**src/rtl/alu_arbiter.sv**
```systemverilog
// Two-port valid/ready arbiter in front of the shared combinational ALU, with a one-deep response buffer per port.
// Optional build macro ALU_ARB_FIXED_PRIO_EN gives port 0 strict priority instead of round-robin.
module alu_arbiter (
  input  logic        clk,
  input  logic        rst,
  input  logic        req0_valid,
  output logic        req0_ready,
  input  logic [31:0] req0_data1,
  input  logic [31:0] req0_data2,
  input  logic [3:0]  req0_ctrl,
  input  logic        req1_valid,
  output logic        req1_ready,
  input  logic [31:0] req1_data1,
  input  logic [31:0] req1_data2,
  input  logic [3:0]  req1_ctrl,
  output logic        resp0_valid,
  input  logic        resp0_ready,
  output logic [31:0] resp0_result,
  output logic        resp0_zero,
  output logic        resp0_err,
  output logic        resp1_valid,
  input  logic        resp1_ready,
  output logic [31:0] resp1_result,
  output logic        resp1_zero,
  output logic        resp1_err,
  output logic [31:0] alu_data1,
  output logic [31:0] alu_data2,
  output logic [3:0]  alu_ctrl,
  input  logic [31:0] alu_result,
  input  logic        alu_zero
);

  localparam logic [3:0] CTRL_ADD = 4'b0010;

  logic eligible0, eligible1;
  logic grant0, grant1;
  logic sup0, sup1;

  function automatic logic ctrl_supported(input logic [3:0] ctrl);
    case (ctrl)
      4'b0000, 4'b0001, 4'b0010, 4'b0110, 4'b0111, 4'b1100: return 1'b1;
      default: return 1'b0;
    endcase
  endfunction

  assign sup0 = ctrl_supported(req0_ctrl);
  assign sup1 = ctrl_supported(req1_ctrl);

  // A port may be served when its buffer is free or is being drained this same cycle.
  assign eligible0 = req0_valid & (~resp0_valid | resp0_ready);
  assign eligible1 = req1_valid & (~resp1_valid | resp1_ready);

`ifdef ALU_ARB_FIXED_PRIO_EN
  assign grant0 = ~rst & eligible0;
`else
  // last_grant holds the index of the most recently accepted port.
  logic last_grant;

  assign grant0 = ~rst & eligible0 & (~eligible1 | last_grant);
`endif
  assign grant1 = ~rst & eligible1 & ~grant0;

  assign req0_ready = grant0;
  assign req1_ready = grant1;

  always_comb begin
    alu_data1 = '0;
    alu_data2 = '0;
    alu_ctrl  = CTRL_ADD;
    if (grant0) begin
      alu_data1 = req0_data1;
      alu_data2 = req0_data2;
      alu_ctrl  = sup0 ? req0_ctrl : CTRL_ADD;
    end else if (grant1) begin
      alu_data1 = req1_data1;
      alu_data2 = req1_data2;
      alu_ctrl  = sup1 ? req1_ctrl : CTRL_ADD;
    end
  end

  // Unsupported codes are accepted but answered with a fixed error response.
  always_ff @(posedge clk) begin
    if (rst) begin
      resp0_valid  <= 1'b0;
      resp0_result <= '0;
      resp0_zero   <= 1'b0;
      resp0_err    <= 1'b0;
      resp1_valid  <= 1'b0;
      resp1_result <= '0;
      resp1_zero   <= 1'b0;
      resp1_err    <= 1'b0;
    end else begin
      if (grant0) begin
        resp0_valid  <= 1'b1;
        resp0_result <= sup0 ? alu_result : 32'd0;
        resp0_zero   <= sup0 ? alu_zero : 1'b1;
        resp0_err    <= ~sup0;
      end else if (resp0_ready) begin
        resp0_valid  <= 1'b0;
      end
      if (grant1) begin
        resp1_valid  <= 1'b1;
        resp1_result <= sup1 ? alu_result : 32'd0;
        resp1_zero   <= sup1 ? alu_zero : 1'b1;
        resp1_err    <= ~sup1;
      end else if (resp1_ready) begin
        resp1_valid  <= 1'b0;
      end
    end
  end

`ifndef ALU_ARB_FIXED_PRIO_EN
  always_ff @(posedge clk) begin
    if (rst) begin
      last_grant <= 1'b1;
    end else if (grant0) begin
      last_grant <= 1'b0;
    end else if (grant1) begin
      last_grant <= 1'b1;
    end
  end
`endif

endmodule

```
**config.mk**
```make
export PLATFORM = asap7
export DESIGN_NAME = alu_arbiter
export DESIGN_NICKNAME = d
export VERILOG_FILES = /design/src/rtl/alu_arbiter.sv
export SDC_FILE = /design/constraint.sdc
export NUM_CORES = 1
export LEC_CHECK = 0
export BUFFER_PORTS_ARGS = -buffer_cell BUFx2_ASAP7_75t_R
export CORE_ASPECT_RATIO = 0.5
export CORE_MARGIN = 0.75
export CORE_UTILIZATION = 35
export CORNER = BC
export CTS_BUF_LIST = BUFx8_ASAP7_75t_R BUFx16f_ASAP7_75t_R
export DETAILED_ROUTE_END_ITERATION = 10
export HOLD_SLACK_MARGIN = 6.0
export PLACE_DENSITY = 0.83
export RECOVER_POWER = 50
export SKIP_CTS_REPAIR_TIMING = 1
export SLEW_MARGIN = 20
export SYNTH_ARGS = -nofsm -noshare
export SYNTH_HDL_FRONTEND = slang
export SYNTH_SLANG_ARGS = --single-unit
export TNS_END_PERCENT = 1
```
**constraint.sdc**
```tcl
# times in ps, capacitances in fF
create_clock -name clk -period 230 [get_ports clk]
set_input_delay 34.5 -clock clk [delete_from_list [all_inputs] [get_ports clk]]
set_output_delay 34.5 -clock clk [all_outputs]
set_load 2 [all_outputs]
```
# --- Yosys cells after proc, flatten, opt, wreduce, memory -nomap -nowiden ---
# Cells that the tools add are included.
classes:
  eq_ne: 10
  bitwise_logic: 16
  muxes: 20
  reduce_logical: 7
ops:
  columns: ["cell", "n"]
  rows:
  - ["32-bit 2-to-1 mux", 6]
  - ["4-bit by 3-bit == test with 1-bit output, second input constant", 4]
  - ["4-bit 2-to-1 mux", 4]
  - ["6-bit OR reduction", 2]
  - ["1-bit 2-to-1 mux", 10]
  - ["4-bit by 1-bit == test with 1-bit output, second input constant", 2]
  - ["4-bit by 2-bit == test with 1-bit output, second input constant", 2]
  - ["4-bit == test, second input constant", 2]
  - ["4-bit zero test", 2]
  - ["1-bit inverter", 7]
  - ["1-bit bitwise AND", 6]
  - ["2-bit nonzero test", 3]
  - ["1-bit OR", 3]
totals:
  register_bits: 71
  out_inout_bits: 140

# --- Logic depth before layout (Yosys ltp) ---
# Gate-level depths: netlist of run 1.
logic_depth:
  depth_word: 10
  mapped_depth: 9
  depth_no_buf: 7

# --- Worst setup path before layout of run 1 ---
# Ideal clock, no wire load.
synth_path:
  path_kind: "register to output"
  startpoint: "register resp1_valid"
  endpoint: "output alu_ctrl[0]"
  stages_incl_launch_ff: 10
  n_path_buf: 3
  required_ps: 195.5
  slack_ps: 0.4
  arrival_time_ps: 195.1
  cell_sequence: "DFFHQNx1 -> OA211x2 -> OR3x1 -> BUFx6f -> INVx5 -> OR3x2 -> INVx4 -> BUFx12f -> BUFx12f -> AO32x1"
synth_via:
  elab_chain_cells: 10
  word_cells_on_any_way: 11
synth_rtl:
  columns: ["item", "line", "rtl"]
  rows:
  - ["start: declaration", "21", "output logic resp1_valid,"]
  - ["start signal: assignment", "88", "resp1_valid <= 1'b0;"]
  - ["start signal: assignment", "102", "resp1_valid <= 1'b1;"]
  - ["start signal: assignment", "107", "resp1_valid <= 1'b0;"]
  - ["1-bit inverter *", "51", "assign eligible1 = req1_valid & (~resp1_valid | resp1_ready);"]
  - ["1-bit OR *", "51", null]
  - ["1-bit bitwise AND *", "51", null]
  - ["1-bit inverter", "59", "assign grant0 = ~rst & eligible0 & (~eligible1 | last_grant);"]
  - ["1-bit OR", "59", null]
  - ["1-bit bitwise AND", "59", null]
  - ["1-bit inverter", "61", "assign grant1 = ~rst & eligible1 & ~grant0;"]
  - ["1-bit bitwise AND", "61", null]
  - ["4-bit 2-to-1 mux", "74", "end else if (grant1) begin"]
  - ["4-bit 2-to-1 mux *", "70", "if (grant0) begin"]
  - ["end: declaration", "28", "output logic [3:0] alu_ctrl,"]
# Mark *: on every way between the ends. The rest lies on a longest branch, timed or not.

# --- Worst setup path after layout of run 1 ---
layout_path:
  startpoint: "register last_grant"
  endpoint: "output alu_data2[11]"
layout_via:
  elab_chain_cells: 6
layout_rtl:
  columns: ["item", "line", "rtl"]
  rows:
  - ["start: declaration", "57", "logic last_grant;"]
  - ["start signal: assignment", "115", "last_grant <= 1'b1;"]
  - ["start signal: assignment", "117", "last_grant <= 1'b0;"]
  - ["start signal: assignment", "119", "last_grant <= 1'b1;"]
  - ["1-bit OR *", "59", null]
  - ["1-bit bitwise AND *", "59", null]
  - ["1-bit inverter", "61", null]
  - ["1-bit bitwise AND", "61", null]
  - ["32-bit 2-to-1 mux", "74", null]
  - ["32-bit 2-to-1 mux *", "70", null]
  - ["end: declaration", "27", "output logic [31:0] alu_data2,"]
# Marks and branches as above.

==> out/qor.csv, run 1 <==
stage;metric;value;unit
power_and_ir_drop;ir_worst_vdd;6.80;mV
run_status;violations;negative setup slack;
clock_tree;root_buffer;BUFx8;
logic_synthesis;ys_types;24;
floorplan;start_util;35.7;%
logic_synthesis;synthTopCellsByCount;78 x INVx1, 71 x DFFHQNx1, 65 x AO32x1, 62 x AO22x1, 27 x BUFx2;
critical_path;crit_fanout;8;
timing;tightest_slew;70.5;ps
drt;wl_per_cell;2.28;microns
drt;wl;1660;microns
timing;fmax;3720;MHz
clock_tree;cts_tree;built;
logic_synthesis;netlist_instances;351;
floorplan;die_area;175;sq um
floorplan;ios;315;
power_and_ir_drop;leakage;0.0451;uW
grt;grt-ovfl-total;0;
logic_synthesis;yosysMostFrequentCell;INVx1;
critical_path;start_kind;register;
logic_synthesis;ys.flop_type;DFFHQNx1;
timing;clock_skew;2.72;ps
timing;finalSetupViolCount;69;
layout;final_util;56.1;%
logic_synthesis;ys_ff_latch;71;
placement;port_buffers;314;
grt;gr-usage-all-layers;10.9;%
hold_path;hp-class;in2reg;
logic_synthesis;netlist_area;47.5;sq um
timing;rsz0062_at_grt;yes;
timing;relSlewSlack;78.0;%
timing;period_minus_slack;269;ps
layout;area_growth_syn_to_layout;57.2;%
floorplan;die_x;18.0;microns
drt;route.antenna.remaining_nets;0;
clock_tree;cts_max_level;3;
critical_path;crit_required;196;ps
drt;first_pass_iters;4;
logic_synthesis;ys_warn_count;1;
floorplan;core;133;sq um
grt;grt_pass1_vias;5026;
clock_tree;clk_pin_slew;12;ps
critical_path;crit_arrival;234;ps
floorplan;rows;30;
logic_synthesis;syn_nets;526;
run_status;status;finished with violations;
drt;drc;0;
drt;drtIter0Drc;167;
clock_tree;clock_path_buffers;2;
floorplan;fp.dieH;9.73;microns
clock_tree;cts.sinks;71;
layout;fillCellCount;660;
timing;fin_crit_sh;117;%
logic_synthesis;async_flop_share;0;%
placement;hpwl;1330;microns
power_and_ir_drop;power;1280;uW
grt;grt_pass1_wl;2460;microns
grt;grt_max_degree;69;
timing;maxSlewViolCount;0;
layout;diodes;0;
placement;gp_congestion;0.566;
placement;dp_slack;-3.56;ps
power_and_ir_drop;powerDensity;17200;nW/um^2
logic_synthesis;avgSynthCellArea;0.135;sq um
critical_path;end_kind;primary output;
logic_synthesis;ys_seq_area_share;43.6;%
job;cap_violations;0;
drt;via_per_inst;7.16;
critical_path;worstSetupPathType;reg2out;
layout;drive_gt1_share;54.6;%
clock_tree;insertion_delay;40;ps
logic_synthesis;synth_area_leaders;DFFHQNx1 44%, AO22x1 17%, AO32x1 16%;
logic_synthesis;synth_top_area_share;43.6;%
drt;vias;5223;
logic_synthesis;synthDominantAreaCellType;DFFHQNx1;
layout;fin_nets;839;
clock_tree;cts_buffers;9;
timing;hold_violations;0;
timing;worst_slack;-38.7;ps
final cells by class:
type / count / area, sq um / share of cell area (%)
sequential: 71 / 20.7 / 27.7
tap: 60 / 1.75 / 2.34
clock inverter: 4 / 0.262 / 0.352
timing repair buffer: 338 / 26.4 / 35.3
clock buffer: 12 / 2.39 / 3.20
multi-input combinational: 164 / 19.6 / 26.2
inverter: 80 / 3.60 / 4.83
kinds of logic (layout without fill, tap and decap cells):
family                 after synthesis  after routing  share of synthesized area [%]
and+or+nand+nor                     18             18                           3.41
DFF                                 71             71                           43.6
AOI/OAI and AO/OA                  146            146                           37.7
buffers and inverters              116            434                           15.2
layer usage:
metal	vias up	wire, microns	global-route usage [%]
M3	494	754	20.9
M2	2570	475	20.2
M6	0	0	0
M4	236	237	4.92
M5	0	193	7.71
M7	-	0	0
M1	1923	-	-
final timing paths:
kind | to | slack [ps] | start | cells past startpoint
setup / recovery | alu_data2[11] | -39 | last_grant$_SDFFE_PP1P_ | 8
hold / removal | resp0_result[14]$_SDFFE_PP0P_ | 8 | alu_result[14] | 2
setup reg to reg | resp0_result[21]$_SDFFE_PP0P_ | 16 | last_grant$_SDFFE_PP1P_ | 6
hold reg to reg | resp0_err$_SDFFE_PP0P_ | 40 | resp0_err$_SDFFE_PP0P_ | 1
stage by stage:
stage / setup TNS [ps] / instance area [sq um] / hold slack (ps) / instances
floorplan: 0 / 47.5 / 37.1 / 351
global placement: 0 / 70.6 / 40.4 / 709
global route: -2869 / 74.6 / 6.17 / 729
detailed placement: -26.3 / 70.6 / 40.3 / 709
CTS: -2565 / 73.3 / 7.32 / 725
finish: -2440 / 74.6 / 7.99 / 729
sequential cells by signal (all words and copies together) (netlist names):
signal,cells
resp1_err,1
resp0_zero,1
resp1_valid,1
resp1_zero,1
resp0_valid,1
resp1_result,32
last_grant,1
resp0_result,32
resp0_err,1
worst max-delay path, stage by stage (launching register included):
cell and delay [ps]:
DFFHQNx1 39, OA211x2 30, OR3x2 29, INVx5 7
OR3x2 16, INVx4 12, BUFx3 21, AO22x1 20
BUFx2 16
report_power, final:
group	leakage [uW]	internal [uW]	switching [uW]
clock	0.00234	281	179
combinational	0.0312	168	145
sequential	0.0116	502	8.48
total	0.0451	951	333
cell usage in the layout, fill, tap and decap left out, types with 2 or more instances in the layout:
master | synthesis | layout
INVx5 | 1 | 2
BUFx12f | 3 | 2
AO21x1 | 5 | 5
AOI21x1 | 3 | 3
OR3x1 | 7 | 6
OAI21x1 | 4 | 4
AO22x1 | 62 | 61
AND3x1 | 2 | 2
OR3x2 | 1 | 2
BUFx2 | 27 | 272
AO32x1 | 65 | 65
BUFx6f | 6 | 5
BUFx8 | 0 | 10
INVx2 | 0 | 2
NAND2x1 | 4 | 4
DFFHQNx1 | 71 | 71
BUFx16f | 0 | 2
AO22x2 | 3 | 4
OA21x2 | 2 | 2
INVx1 | 78 | 79
BUFx3 | 0 | 58
Power figures use the tool's default switching activity.
==> run 2: changes to the inputs <==
--- a/config.mk
+++ b/config.mk
@@ -5,6 +5,7 @@
 export SDC_FILE = /design/constraint.sdc
 export NUM_CORES = 1
 export LEC_CHECK = 0
+export ABC_AREA = 1
 export BUFFER_PORTS_ARGS = -buffer_cell BUFx2_ASAP7_75t_R
 export CORE_ASPECT_RATIO = 0.5
 export CORE_MARGIN = 0.75
@@ -13,7 +14,7 @@
 export CTS_BUF_LIST = BUFx8_ASAP7_75t_R BUFx16f_ASAP7_75t_R
 export DETAILED_ROUTE_END_ITERATION = 10
 export HOLD_SLACK_MARGIN = 6.0
-export PLACE_DENSITY = 0.83
+export PLACE_DENSITY = 0.76
 export RECOVER_POWER = 50
 export SKIP_CTS_REPAIR_TIMING = 1
 export SLEW_MARGIN = 20
==> run 2 against run 1 <==
Net effect: the flow still finishes with violations (negative setup slack); worst setup slack better by 21 ps; synthesized cell count up 49%; critical path depth down 1; worst hold slack better by 1.9 ps; utilization down 5.8 points; combinational power up 30%; register-to-register slack worse by 6 ps; clock power down 21%; clock skew down 0.34 ps; die area up 36%; final area up 24%; non-clock buffer count up 5.
==> out/qor.csv, run 2 <==
stage;metric;value;unit;change
drt;wl;2000;microns;+20%
timing;rsz0062_at_grt;yes;;
critical_path;crit_required;196;ps;about the same
logic_synthesis;netlist_instances;522;;+49%
timing;fin_setup_tns;-896;ps;+1544 ps
drt;vias;5968;;+14%
power_and_ir_drop;leakage;0.0552;uW;+22%
grt;grt-ovfl-total;0;;unchanged
logic_synthesis;syn_nets;697;;+33%
grt;grt_pass1_wl;2940;microns;+19%
critical_path;end_kind;primary output;;
logic_synthesis;ys_seq_area_share;31.0;%;-13 points
power_and_ir_drop;powerDensity;13900;nW/um^2;-19%
floorplan;ios;315;;unchanged
layout;diodes;0;;unchanged
logic_synthesis;synthDominantAreaCellType;DFFHQNx1;;
clock_tree;cts_tree;built;;
grt;gr-usage-all-layers;9.89;%;-1.0 points
job;cap_violations;0;;unchanged
hold_path;hp-class;in2reg;;
run_status;violations;negative setup slack;;
timing;tightest_slew;141;ps;+70.3 ps
clock_tree;clk_pin_slew;12;ps;about the same
logic_synthesis;ys_ff_latch;71;;unchanged
placement;dp_slack;5.41;ps;+8.97 ps
drt;route.antenna.remaining_nets;0;;unchanged
drt;wl_m3;882;microns;+17%
logic_synthesis;synthTopCellsByCount;115 x INVx1, 71 x AOI21x1, 71 x DFFHQNx1, 47 x NAND3x1, 43 x NAND2x1;;
clock_tree;cts_buffers;9;;unchanged
layout;layout_commonest_cell;BUFx2;;
layout;drive_gt1_share;48.0;%;-6.5 points
floorplan;fp.dieH;11.3;microns;+16%
power_and_ir_drop;ir_worst_vdd;5.60;mV;-18%
drt;via_per_inst;6.55;;-8.6%
timing;fmax;4030;MHz;+8.3%
layout;fin_nets;1012;;+21%
logic_synthesis;ys_warn_count;1;;unchanged
clock_tree;root_buffer;BUFx8;;
clock_tree;cts.sinks;71;;unchanged
critical_path;worstSetupPathType;reg2out;;
floorplan;start_util;36.3;%;+0.57 points
timing;relSlewSlack;56.0;%;-22 points
drt;drt-m2-wl;703;microns;+48%
run_status;status;finished with violations;;
placement;dp.cells;881;;+24%
logic_synthesis;synth_top_area_share;31.0;%;-13 points
logic_synthesis;avgSynthCellArea;0.128;sq um;-5.3%
placement;hpwl;1620;microns;+22%
logic_synthesis;yosysMostFrequentCell;INVx1;;
drt;wl_m4;230;microns;-3.0%
layout;top_regs;resp0_result (32), resp1_result (32);;
grt;grt_max_degree;54;;-22%
placement;gp_congestion;0.597;;+5.4%
timing;maxSlewViolCount;0;;unchanged
timing;clock_skew;2.38;ps;-0.343 ps
timing;period_minus_slack;248;ps;-20.6 ps
timing;finalSetupViolCount;68;;-1.4%
floorplan;rows;35;;+17%
layout;final_cells;911;;+25%
layout;final_util;50.3;%;-5.8 points
critical_path;crit_fanout;41;;+33
logic_synthesis;netlist_area;66.8;sq um;+41%
logic_synthesis;async_flop_share;0;%;unchanged
timing;worst_slack;-18.1;ps;+20.6 ps
critical_path;crit_arrival;214;ps;-21 ps
drt;first_pass_iters;4;;unchanged
placement;port_buffers;314;;unchanged
grt;grt_pass1_vias;5951;;+18%
floorplan;die_area;237;sq um;+36%
timing;hold_violations;0;;unchanged
drt;drtIter0Drc;84;;-50%
logic_synthesis;ys.flop_type;DFFHQNx1;;
clock_tree;insertion_delay;39;ps;about the same
layout;mostFrequentLayoutCells;303 x BUFx2, 118 x INVx1, 71 x AOI21x1, 71 x DFFHQNx1, 47 x NAND3x1;;
logic_synthesis;ys_types;29;;+21%
floorplan;die_x;21.0;microns;+17%
timing;fin_crit_sh;108;%;-8.9 points
clock_tree;clock_path_buffers;2;;unchanged
floorplan;core;184;sq um;+39%
clock_tree;cts_max_level;3;;unchanged
logic_synthesis;synth_area_leaders;DFFHQNx1 31%, AOI21x1 12%, NAND3x1 11%;;
layout;area_growth_syn_to_layout;38.8;%;
drt;wl_per_cell;2.19;microns;-3.6%
critical_path;start_kind;register;;
drt;drc;0;;unchanged
## run 2: changes by cell type after synthesis, sizes merged, moves of 29 or more
| cell | before | now |
|---|---|---|
| AOI21 | 3 | 71 |
| AO32 | 65 | 0 |
| NAND3 | 0 | 47 |
| NAND2 | 4 | 47 |
| INV | 80 | 120 |
| NOR2 | 1 | 30 |
## run 2: worst paths after layout
kind | startpoint | to | slack (ps) | cells after the start
setup / recovery | resp1_valid$_SDFFE_PP0P_ | alu_data1[7] | -18 | 7
hold / removal | alu_result[14] | resp1_result[14]$_SDFFE_PP0P_ | 10 | 3
setup reg to reg | resp0_valid$_SDFFE_PP0P_ | resp1_zero$_SDFFE_PP0P_ | 10 | 9
hold reg to reg | resp0_zero$_SDFFE_PP0P_ | resp0_zero$_SDFFE_PP0P_ | 46 | 3
## run 2: cell type report
type / count / area, sq um
inverter: 120 / 5.37
timing repair buffer: 343 / 26.8
sequential: 71 / 20.7
clock buffer: 10 / 1.75
tap: 70 / 2.04
fill: 982 / 91.5
multi-input combinational: 292 / 35.8
clock inverter: 5 / 0.233
## run 2: cell families after synthesis
family	count (synthesis)	share of synthesized area, %
compound gates	159	29.7
buf+inv	159	15.4
simple gates	131	23.4
flops	71	31.0
xor+xnor	2	0.480
## run 2: power breakdown
part | switching (uW) | total, uW | internal [uW]
Combinational | 219 | 408 | 189
Clock | 163 | 365 | 201
Sequential | 11.7 | 511 | 500
Total | 394 | 1280 | 890
## run 2: critical path, cell delays in order (launching register included)
cell	delay [ps]
DFFHQNx1	40
OAI21x1	15
NOR2x1	14
BUFx3	17
NOR2x2	14
BUFx10	25
AO22x2	23
BUFx2	15
## run 2: metal layers
layer / track usage (%) / up-vias
M1: - / 2318
M2: 20.5 / 2924
M5: 4.85 / 2
M6: 0 / 0
M7: 0 / -
M4: 4.75 / 233
M3: 18.6 / 491
## run 2: through the flow
stage          instance area [sq um]  hold WS (ps)  total power (uW)
2_1_floorplan                   66.8          35.8               774
3_3_place_gp                    88.6          45.7               913
3_5_place_dp                    88.6          46.1               915
4_1_cts                         90.6          9.14              1270
5_1_grt                         92.7          9.11              1320
6_report                        92.7          9.90              1280
==> run 3: changes to the inputs <==
==> constraint.sdc (replaced) <==
# times in ps, capacitances in fF
create_clock -name clk -period 310 [get_ports clk]
set_input_delay 46.5 -clock clk [delete_from_list [all_inputs] [get_ports clk]]
set_output_delay 46.5 -clock clk [all_outputs]
set_load 2 [all_outputs]
==> run 3 against run 2 <==
Net effect: the run now ends clean; clock skew down 0.88 ps; sequential cell count unchanged; die area is the same; via count is 2.3% lower; critical path depth unchanged; final area shrank 2.3%; register-to-register slack improved by 71 ps; sequential power down 26%; worst setup slack improved by 34 ps; power down 24%; sequential share of layout area up 0.53 points; global-route usage grew 0.081 points.
==> out/qor.csv, run 3 (synthesis results as in run 2) <==
stage;metric;value;unit;change
power_and_ir_drop;power_frac_seq;39.0;%;-0.8 points
power_and_ir_drop;ir_worst_vdd;3.90;mV;-30%
timing;clock_skew;1.50;ps;-0.881 ps
floorplan;core;184;sq um;unchanged
critical_path;end_kind;primary output;;
power_and_ir_drop;power;973;uW;-24%
placement;port_buffers;314;;unchanged
timing;fin_hold_ws;20.0;ps;+10.1 ps
clock_tree;cts_max_level;3;;unchanged
timing;tightest_slew;182;ps;+41.6 ps
critical_path;critPathTopFamily;compound AO/OA/AOI/OAI gates;;
placement;gp_congestion;0.596;;about the same
floorplan;die_x;21.0;microns;unchanged
critical_path;worstSetupPathType;reg2out;;
critical_path;crit_required;264;ps;+68 ps
power_and_ir_drop;powerDensity;10700;nW/um^2;-22%
floorplan;ios;315;;unchanged
timing;finalSetupViolCount;0;;-100%
grt;grt_pass1_wl;2950;microns;+0.31%
clock_tree;clk_pin_slew;13;ps;about the same
placement;hpwl;1600;microns;-0.98%
grt;grt_max_degree;54;;unchanged
layout;top_regs;resp0_result (32), resp1_result (32);;
layout;final_util;49.2;%;-1.2 points
timing;relSlewSlack;43.0;%;-13 points
hold_path;min_from;alu_result[14];;
power_and_ir_drop;power.share.switching;30.4;%;-0.35 points
drt;drtIter0Drc;75;;-11%
power_and_ir_drop;combinationalPowerShare;29.6;%;-2.2 points
power_and_ir_drop;clockPowerShare;31.4;%;+3.0 points
floorplan;rows;35;;unchanged
floorplan;die_area;237;sq um;unchanged
drt;drc;0;;unchanged
timing;fin_crit_sh;95.0;%;
grt;gr-usage-all-layers;9.97;%;+0.081 points
critical_path;r2r_start;resp1_valid$_SDFFE_PP0P_;;
timing;hold_violations;0;;unchanged
drt;via_per_inst;6.51;;-0.66%
floorplan;fp.dieH;11.3;microns;unchanged
hold_path;hp-class;in2reg;;
timing;fin_setup_tns;0;ps;+896 ps
clock_tree;cts_buffers;9;;unchanged
layout;mostFrequentLayoutCells;315 x BUFx2, 117 x INVx1, 71 x AOI21x1, 71 x DFFHQNx1, 47 x NAND3x1;;
critical_path;path_buf_inv;3;;unchanged
timing;fmax;3400;MHz;
timing;maxSlewViolCount;0;;unchanged
layout;fin_nets;996;;-1.6%
critical_path;critPathSlowestCell;DFFHQNx1;;
drt;route.antenna.remaining_nets;0;;unchanged
critical_path;slowest_delay;44;ps;+4 ps
critical_path;ff2ff_setup_slack;81;ps;+71 ps
run_status;status;finished clean;;
layout;fillCellCount;1003;;+2.1%
placement;place_area;88.0;sq um;-0.66%
power_and_ir_drop;p_sw;296;uW;-25%
clock_tree;clock_path_buffers;2;;unchanged
layout;diodes;0;;unchanged
power_and_ir_drop;p_int;678;uW;-24%
critical_path;crit_fanout;42;;+2.4%
drt;wl_per_cell;2.19;microns;-0.26%
job;cap_violations;0;;unchanged
critical_path;start_kind;register;;
layout;layout_commonest_cell;BUFx2;;
grt;grt-ovfl-total;0;;unchanged
drt;vias;5831;;-2.3%
clock_tree;insertion_delay;39;ps;about the same
clock_tree;root_buffer;BUFx8;;
grt;grt_pass1_vias;6046;;+1.6%
floorplan;start_util;36.3;%;unchanged
power_and_ir_drop;leakage;0.0525;uW;-4.8%
critical_path;crit_top_cell;OAI21x1;;
clock_tree;cts_tree;built;;
critical_path;path_cells;OAI21x1 -> NOR2x1 -> OAI21x1 -> INVx2 -> BUFx6f -> AO22x1 -> BUFx2;;
drt;wl;1960;microns;-1.9%
layout;drive_gt1_share;46.9;%;-1.2 points
clock_tree;cts.sinks;71;;unchanged
critical_path;crit_arrival;248;ps;+34 ps
layout;fin_area;90.6;sq um;-2.3%
layout;area_growth_syn_to_layout;35.6;%;
timing;rsz0062_at_grt;no;;
drt;first_pass_iters;3;;-1
timing;period_minus_slack;294;ps;
critical_path;crit_path_start;resp1_valid$_SDFFE_PP0P_;;
-- run 3: final timing paths --
kind,cells past startpoint,endpoint
setup reg to reg,7,resp0_result[5]$_SDFFE_PP0P_
setup / recovery,7,alu_data1[0]
hold / removal,3,resp1_result[14]$_SDFFE_PP0P_
hold reg to reg,2,resp0_err$_SDFFE_PP0P_
-- run 3: cell type report --
class	count	area (sq um)	share of cell area, %
inverters	120	5.32	5.88
well taps	70	2.04	2.25
clock inverters	4	0.233	0.258
flip-flops and latches	71	20.7	22.9
multi-input cells	292	35.8	39.5
repair buffers	327	24.4	26.9
clock buffers	12	2.10	2.32
-- run 3: power by group through the flow --
stage / sequential [uW] / clock, uW / combinational [uW]
floorplan: 389 / 0 / 185
global placement: 390 / 0 / 285
detailed placement: 390 / 0 / 286
CTS: 380 / 309 / 287
global route: 380 / 319 / 300
finish: 380 / 306 / 288
-- run 3: stage by stage --
stage / setup WS (ps) / std cells
after global routing: 6.70 / 896
after floorplan: 93.2 / 522
after detailed placement: 43.1 / 877
after global placement: 44.7 / 877
final: 15.6 / 896
after CTS: 12.1 / 893
-- run 3: tightest hold or removal path: cells and delay by family --
kind,cells,cell delay (ps)
buffers and inverters,2,19
AO/OA/AOI/OAI,1,6
-- run 3: routing by layer --
| layer | up-vias | GRT usage [%] | wire length, microns | part of all wire (%) |
|---|---|---|---|---|
| M1 | 2287 | - | - | - |
| M2 | 2890 | 20.4 | 712 | 36 |
| M3 | 442 | 19.0 | 862 | 44 |
| M4 | 210 | 5.10 | 216 | 11 |
| M5 | 2 | 4.57 | 169 | 8.6 |
| M6 | 0 | 0 | 0 | 0 |
| M7 | - | 0 | 0 | 0 |
